`src/rtl/pmu_quota_sched.sv`:
```
// Time-multiplexed quota controller: sweeps each core's counter mask through one
// shared accumulator, raises sticky per-core interrupts, and handles replenish windows.
module pmu_quota_sched #(
  parameter int REG_WIDTH  = 32,
  parameter int N_COUNTERS = 9,
  parameter int N_CORES    = 4
) (
  input  logic                            clk_i,
  input  logic                            rst_i,
  input  logic                            softrst_i,
  input  logic                            en_i,
  input  logic [N_COUNTERS*REG_WIDTH-1:0] counter_value_i,
  input  logic [N_CORES*N_COUNTERS-1:0]   quota_mask_i,
  input  logic [N_CORES*REG_WIDTH-1:0]    quota_limit_i,
  input  logic [REG_WIDTH-1:0]            period_i,
  output logic                            period_clear_o,
  output logic [N_CORES-1:0]              intr_quota_o,
  output logic                            busy_o,
  output logic [$clog2(N_CORES)-1:0]      core_idx_o
);

  localparam int SUM_W = $clog2(N_COUNTERS) + REG_WIDTH;
  localparam int CIW   = $clog2(N_CORES);
  localparam int KIW   = $clog2(N_COUNTERS);
  localparam logic [CIW-1:0] LAST_CORE = CIW'(N_CORES - 1);
  localparam logic [KIW-1:0] LAST_CNT  = KIW'(N_COUNTERS - 1);

  typedef enum logic [1:0] {IDLE, CLEAR, ACCUM, COMPARE} state_t;

  state_t                  state_q, state_d;
  logic [SUM_W-1:0]        sum_q, sum_d;
  logic [CIW-1:0]          core_q, core_d;
  logic [KIW-1:0]          cnt_q, cnt_d;
  logic [REG_WIDTH-1:0]    win_q, win_d;
  logic [N_CORES-1:0]      intr_q, intr_d;
  logic                    pclr_q, pclr_d;
  logic [N_COUNTERS-1:0]   mask_q, mask_d;

  logic [REG_WIDTH-1:0]    cnt_arr  [N_COUNTERS];
  logic [N_COUNTERS-1:0]   mask_arr [N_CORES];
  logic [REG_WIDTH-1:0]    lim_arr  [N_CORES];

  always_comb begin
    for (int unsigned k = 0; k < N_COUNTERS; k++)
      cnt_arr[k] = counter_value_i[k*REG_WIDTH +: REG_WIDTH];
    for (int unsigned c = 0; c < N_CORES; c++) begin
      mask_arr[c] = quota_mask_i[c*N_COUNTERS +: N_COUNTERS];
      lim_arr[c]  = quota_limit_i[c*REG_WIDTH +: REG_WIDTH];
    end
  end

  always_comb begin
    state_d = state_q;
    sum_d   = sum_q;
    core_d  = core_q;
    cnt_d   = cnt_q;
    win_d   = win_q;
    intr_d  = intr_q;
    pclr_d  = 1'b0;
    mask_d  = mask_q;
    if (softrst_i) begin
      state_d = IDLE;
      sum_d   = '0;
      core_d  = '0;
      cnt_d   = '0;
      win_d   = '0;
      intr_d  = '0;
    end else if (!en_i) begin
      state_d = IDLE;
      sum_d   = '0;
      cnt_d   = '0;
      core_d  = '0;
    end else begin
      unique case (state_q)
        IDLE: begin
          state_d = CLEAR;
          core_d  = '0;
        end
        CLEAR: begin
          sum_d   = '0;
          cnt_d   = '0;
          mask_d  = mask_arr[core_q];
          state_d = ACCUM;
        end
        ACCUM: begin
          // A mask edit restarts the current core so no mixed-mask sum is ever compared
          if (mask_arr[core_q] != mask_q) begin
            state_d = CLEAR;
          end else begin
            if (mask_q[cnt_q])
              sum_d = sum_q + SUM_W'(cnt_arr[cnt_q]);
            cnt_d = cnt_q + 1'b1;
            if (cnt_q == LAST_CNT)
              state_d = COMPARE;
          end
        end
        COMPARE: begin
          if (sum_q > SUM_W'(lim_arr[core_q]))
            intr_d[core_q] = 1'b1;
          core_d  = (core_q == LAST_CORE) ? '0 : core_q + 1'b1;
          state_d = CLEAR;
        end
        default: state_d = IDLE;
      endcase
      // Window end overrides the FSM step above, so a same-cycle compare set is dropped
      if (period_i != '0) begin
        if (win_q >= period_i - 1'b1) begin
          win_d   = '0;
          pclr_d  = 1'b1;
          intr_d  = '0;
          state_d = CLEAR;
          core_d  = '0;
        end else begin
          win_d = win_q + 1'b1;
        end
      end else begin
        win_d = '0;
      end
    end
  end

  always_ff @(posedge clk_i or posedge rst_i) begin
    if (rst_i) begin
      state_q <= IDLE;
      sum_q   <= '0;
      core_q  <= '0;
      cnt_q   <= '0;
      win_q   <= '0;
      intr_q  <= '0;
      pclr_q  <= 1'b0;
      mask_q  <= '0;
    end else begin
      state_q <= state_d;
      sum_q   <= sum_d;
      core_q  <= core_d;
      cnt_q   <= cnt_d;
      win_q   <= win_d;
      intr_q  <= intr_d;
      pclr_q  <= pclr_d;
      mask_q  <= mask_d;
    end
  end

  assign period_clear_o = pclr_q;
  assign intr_quota_o   = intr_q;
  assign busy_o         = (state_q != IDLE);
  assign core_idx_o     = core_q;

endmodule
```
`config.mk`:
```
export PLATFORM = asap7
export DESIGN_NAME = pmu_quota_sched
export DESIGN_NICKNAME = d
export VERILOG_FILES = /design/src/rtl/pmu_quota_sched.sv
export SDC_FILE = /design/constraint.sdc
export NUM_CORES = 1
export LEC_CHECK = 0
export ABC_CLOCK_PERIOD_IN_PS = 740
export BUFFER_PORTS_ARGS = -buffer_cell BUFx3_ASAP7_75t_R
export CAP_MARGIN = 10
export CORE_ASPECT_RATIO = 0.6
export CORE_MARGIN = 1
export CORE_UTILIZATION = 30
export CORNER = TC
export DETAILED_ROUTE_END_ITERATION = 8
export GPL_TIMING_DRIVEN = 0
export SLEW_MARGIN = 5
export SYNTH_ARGS = -nofsm -noshare
export SYNTH_HDL_FRONTEND = slang
export SYNTH_SLANG_ARGS = --single-unit
```
`constraint.sdc`:
```
# times in ps, capacitances in fF
create_clock -name clk_i -period 740 [get_ports clk_i]
set_clock_uncertainty 10 [all_clocks]
set_input_delay 0 -clock clk_i [delete_from_list [all_inputs] [get_ports clk_i]]
set_output_delay 0 -clock clk_i [all_outputs]
set_load 10 [all_outputs]
```
==> results_dict.tcl, run 1 <==
set metrics [dict create \
    status "finished clean" \
    drc 0 \
    dp_hpwl_mm 6.69 \
    yosys_register_bits 90 \
    cts_tree "done" \
    nFillCells 3567 \
    synth_adder_area_share 0.0208 \
    pwr-share-clk 0.258 \
    finalCritPeriodShare 0.885 \
    cts-root-buf "BUFx8" \
    yosys.area_share.simple 0.273 \
    power_switching_mw 0.172 \
    dieArea_um2 806 \
    rsz0062_at_grt "false" \
    clk_path_buf_depth 2 \
    clock-sinks 90 \
    synth_comb_area_leader "compound AO/OA/AOI/OAI gates" \
    layout-drive-gt1-share 0.548 \
    grt_pass1_wl_mm 11.2 \
    worst_pin_slew_ps 122 \
    chipHeight_um 22.4 \
    max_cap_viol_count 0 \
    wl_per_cell_um 2.97 \
    avgSynthCellArea_um2 0.114 \
    finalMaxSlewViolations 0 \
    fmax_mhz 1530 \
    worst_setup_path_end_kind "flop" \
    layout_commonest_cell "BUFx3" \
    via_count 21200 \
    initialDrtViolationCount 469 \
    pwr-share-comb 0.524 \
    htree_levels 3 \
    p_int_mw 0.290 \
    grt_use_total 0.113 \
    leakagePower_nw 237 \
    path_clk_slew_ps 20 \
    syn_inst 1823 \
    tns_ps 0 \
    syn_to_final_growth_pct 28.1 \
    core_area_um2 688 \
    grt_overflow 0 \
    cts_buffers 9 \
    yosysUniqueCellTypes 42 \
    power_mw 0.462 \
    synth-compound-area-share 0.360 \
    grt_pass1_vias 19600 \
    drt_wl_total_mm 7.85 \
    routabilityCongestion 0.645 \
    ant_nets 0 \
    cp-start-kind "flop" \
    yosysWarnings 1 \
    setup_viol 0 \
    hold_class "in2reg" \
    antenna_cells 0 \
    slew_headroom 0.620 \
    yosysSeqAreaShare 0.164 \
    grt_max_degree 38 \
    io_buffers 490 \
    required_ps 774 \
    ir_drop_mv 0.939 \
    mostFrequentLayoutCells "490 x BUFx3, 205 x INVx1, 171 x NAND2x1" \
    hold_violations 0 \
    crit_fanout 10 \
    switching_share 0.372 \
    ios 496 \
    vias_per_cell 8.00 \
    p_per_area_nw_per_um2 1730 \
    cts-resized-gates 0 \
    mappedNetlistArea_um2 208 \
    path_class "reg2reg" \
    synthXorXnorAreaFrac 0.0964 \
    drtPass1Iterations 4 \
    row_count 75 \
    die_w_um 36.0 \
    initial_core_util 0.302 \
    period_needed_ps 655 \
    nNetsFinal 2943 \
    crit_arrival_ps 689 \
    seqPwrFrac 0.218 \
    clk_latency_ps 63 \
]
[stage by stage]
step | worst slack (ps) | instances | hold WS, ps | instance area, um^2 | utilization
after floorplan | 150 | 1912 | 6.80 | 212 | -
after global placement | 109 | 2590 | 27.4 | 260 | 0.378
after detailed placement | 109 | 2592 | 13.9 | 261 | 0.380
after CTS | 102 | 2648 | 0.649 | 266 | 0.387
after global routing | 80.0 | 2648 | 3.30 | 266 | 0.387
final | 85.0 | 2648 | 3.66 | 266 | 0.387
[power by group through the flow]
| stage | clock (mW) | sequential (mW) | combinational (mW) |
|---|---|---|---|
| floorplan | 0 | 0.102 | 0.152 |
| global placement | 0 | 0.103 | 0.234 |
| detailed placement | 0 | 0.103 | 0.237 |
| CTS | 0.121 | 0.101 | 0.241 |
| global route | 0.125 | 0.101 | 0.252 |
| finish | 0.119 | 0.101 | 0.242 |
[cells by family after synthesis]
kind of cell             Yosys count
AND/OR/NAND/NOR                  626
AO/OA/AOI/OAI                    621
buffers and inverters            327
XOR/XNOR                         125
flip-flops                        90
adder cells (fa/ha/maj)           33
other                              1
[final timing paths]
| kind | end | slack, ps | depth (start not counted) | startpoint |
|---|---|---|---|---|
| min reg2reg | mask_q[7] | 61 | 2 | mask_q[7] |
| min | sum_q[26] | 4 | 4 | counter_value_i[282] |
| max in group asynchronous | intr_quota_o[1] | 650 | 6 | rst_i |
| max | sum_q[33] | 85 | 14 | cnt_q[1] |
| min in group asynchronous | win_q[14] | 7 | 6 | rst_i |
| max reg2reg | sum_q[33] | 85 | 14 | cnt_q[1] |
[registers in the layout, indices dropped and copies added, names as in the netlist]
| signal | flops |
|---|---|
| cnt_q | 4 |
| win_q | 32 |
| period_clear_o | 1 |
| mask_q | 9 |
| sum_q | 36 |
| core_idx_o | 2 |
| intr_quota_o | 4 |
| state_q | 2 |
[area by class of cell]
class	instances	area [um^2]	share of cell area
plain buffers	121	8.89	0.0334
well taps	188	5.48	0.0206
inverters	206	9.04	0.0339
tie cells	90	3.94	0.0148
repair buffers	532	46.5	0.175
clock buffers	11	1.98	0.00744
flip-flops and latches	90	34.1	0.128
clock inverters	5	0.539	0.00202
multi-input cells	1405	156	0.585
[synth_stat cells, drive strengths merged]
cell type / instances / area [um^2]
AND2: 133 / 11.7
AND5: 7 / 0.816
AO33: 1 / 0.146
INV: 206 / 9.01
BUF: 121 / 8.89
AO22: 25 / 3.28
NAND2: 171 / 15.0
OA21: 85 / 8.68
OAI22: 16 / 2.33
AND4: 14 / 1.43
OR5: 8 / 0.933
AO211: 13 / 3.03
AND3: 49 / 4.29
OA31: 2 / 0.437
OR4: 29 / 2.96
AOI21: 14 / 1.63
NOR2: 58 / 5.07
AOI221: 7 / 1.43
OA33: 23 / 3.35
OA221: 6 / 1.40
AO21: 135 / 11.8
TIEHI: 1 / 0.0437
OA22: 18 / 2.62
XNOR2: 91 / 14.6
AO221: 14 / 2.04
DFFASRHQN: 90 / 34.1
XOR2: 34 / 5.45
NOR3: 9 / 1.44
OAI21: 70 / 8.16
OA211: 143 / 16.7
OR2: 86 / 7.52
MAJ: 33 / 4.33
NAND3: 2 / 0.321
AO32: 16 / 1.87
AO31: 6 / 1.40
AOI22: 6 / 0.875
OA222: 4 / 0.700
AOI211: 17 / 2.97
OR3: 60 / 5.26
[per-layer routing]
layer,vias to the layer above,routed length (um),GRT usage,share of wire
M1,7639,-,-,-
M2,11200,3060,0.267,0.39
M3,1717,3230,0.196,0.41
M4,563,887,0.0413,0.11
M5,14,656,0.0543,0.084
M6,4,4,0,0.00051
M7,-,8,0.000555,0.0010
[critical path, stage by stage (launching register included)]
cell,delay (ps)
DFFASRHQNx1,83
BUFx2,52
BUFx2,52
NOR2x1,37
OA211x2,51
AOI21x1,14
AO32x1,37
XNOR2x2,40
OR3x1,34
AO221x1,41
AO21x1,40
OA211x2,44
OAI21x1,30
AND5x1,46
OR3x1,18
[repair_timing]
item | in CTS | in global routing
hold endpoints to repair | 74 | 0
setup buffers | 0 | 0
hold buffers | 40 | 0
Note: power is estimated with default switching activity, not from simulation.
==> inputs of run 2 (changes only) <==
Settings changed: CORE_UTILIZATION 30 to 55, PLACE_DENSITY set to 0.85.
==> results_dict.tcl, run 2 (same netlist as run 1, synthesis figures left out) <==
set metrics [dict create \
    status "finished with violations" \
    violations "hold timing" \
    vias_per_cell 8.37 \
    path_class "reg2reg" \
    mostFrequentLayoutCells "490 x BUFx3, 205 x INVx1, 171 x NAND2x1" \
    ant_nets 0 \
    io_buffers 490 \
    period_needed_ps 635 \
    worst_pin_slew_ps 161 \
    initialDrtViolationCount 580 \
    largest_reg_flops 36 \
    hold_class "in2reg" \
    crit_fanout 10 \
    final_cells 2569 \
    layout_commonest_cell "BUFx3" \
    grt_pass1_vias 19800 \
    drtPass1Iterations 6 \
    cts_tree "done" \
    antenna_cells 0 \
    nNetsFinal 2942 \
    drc 0 \
    dieArea_um2 462 \
    largestRegisters "sum_q x36, win_q x32, mask_q x9" \
    tns_ps 0 \
    setup_viol 0 \
    htree_levels 3 \
    grt_max_degree 35 \
    grt_use_total 0.182 \
    finalCritPeriodShare 0.858 \
    cp-start-kind "flop" \
    max_cap_viol_count 0 \
    worst_setup_path_end_kind "flop" \
    crit_top_cell "BUFx2" \
    chipHeight_um 17.1 \
    syn_to_final_growth_pct 27.2 \
    clock-sinks 90 \
    finish.utilization 0.711 \
    postCtsSetupBuffers 0 \
    rsz0062_at_grt "false" \
    clk_path_buf_depth 2 \
    row_count 55 \
    wl_per_cell_um 2.79 \
    finalMaxSlewViolations 0 \
    layout-drive-gt1-share 0.548 \
    cts_buffers 9 \
    p_per_area_nw_per_um2 1730 \
    power_mw 0.457 \
    slew_headroom 0.497 \
    leakagePower_nw 237 \
    ios 496 \
    clk_latency_ps 59 \
    fmax_mhz 1580 \
    die_w_um 27.1 \
    grt_overflow 0 \
    dp_cells 2514 \
    drt_wl_total_mm 7.18 \
    crit_path_top_delay_cell "DFFASRHQNx1" \
    path_cells "BUFx2 -> INVx1 -> BUFx2 -> BUFx2 -> AO21x1 -> OA221x2 -> AO31x2 -> OR4x1 -> AO221x1 -> AO21x1 -> OA211x2 -> OAI21x1 -> AND5x1 -> OR3x1" \
    hold_violations 1 \
    path_clk_slew_ps 22 \
    crit_arrival_ps 666 \
    core_area_um2 372 \
    whs_ps -0.123 \
    cts-root-buf "BUFx8" \
    via_count 21500 \
    ir_drop_mv 0.967 \
    required_ps 772 \
    routabilityCongestion 0.660 \
    rrSetupSlack_ps 105 \
    critPathMaxStageDelay_ps 56 \
    initial_core_util 0.559 \
    regMostFlops "sum_q" \
    grt_pass1_wl_mm 10.4 \
    dp_hpwl_mm 6.11 \
]
-- run 2: worst paths after layout --
| kind | start | endpoint | cells past startpoint |
|---|---|---|---|
| max | cnt_q[0] | sum_q[33] | 14 |
| min | counter_value_i[256] | sum_q[0] | 6 |
| max reg2reg | cnt_q[0] | sum_q[33] | 14 |
| min reg2reg | intr_quota_o[3] | intr_quota_o[3] | 2 |
| max in group asynchronous | rst_i | sum_q[5] | 7 |
| min in group asynchronous | rst_i | win_q[26] | 7 |
-- run 2: routing by layer --
layer  routed length, um  part of all wire  vias up  global-route usage
M2                  2240              0.31    10900               0.416
M6                     9            0.0013       16                   0
M7                     1           0.00014        -                   0
M5                   579             0.081       28              0.0716
M3                  2910              0.41     2351               0.317
M1                     -                 -     7637                   -
M4                  1430              0.20      547              0.0927
-- run 2: area by class of cell --
| type | instances | area (um^2) |
|---|---|---|
| repair buffers | 531 | 46.3 |
| inverters | 206 | 9.04 |
| clock inverters | 6 | 1.27 |
| clock buffers | 10 | 1.75 |
| flip-flops and latches | 90 | 34.1 |
| plain buffers | 121 | 8.89 |
| tie cells | 90 | 3.94 |
| well taps | 110 | 3.21 |
| fillers | 2020 | 108 |
| multi-input cells | 1405 | 156 |
-- run 2: critical path, delay by kind of cell, from the launching register on --
family,cells,cell delay (ps)
compound gates,7,272
simple gates,3,116
buf+inv,4,153
flops,1,56
-- run 2: repair_timing --
item | in CTS | in global routing
hold endpoints to repair | 54 | 0
hold buffers | 39 | 0
resized for setup | 0 | 0
setup endpoints to repair | 0 | 0
-- run 2: power by group --
part	total (mW)	leakage [nW]	switching (mW)	internal (mW)
clock	0.115	3.25	0.0629	0.0518
combinational	0.242	221	0.102	0.139
sequential	0.101	13.2	0.00796	0.0927
total	0.457	237	0.173	0.284
-- run 2: per-stage QoR --
stage          worst slack, ps  instance area, um^2
2_1_floorplan              150                  212
3_3_place_gp               128                  258
3_5_place_dp               119                  259
4_1_cts                    116                  264
5_1_grt                    102                  264
6_report                   105                  264
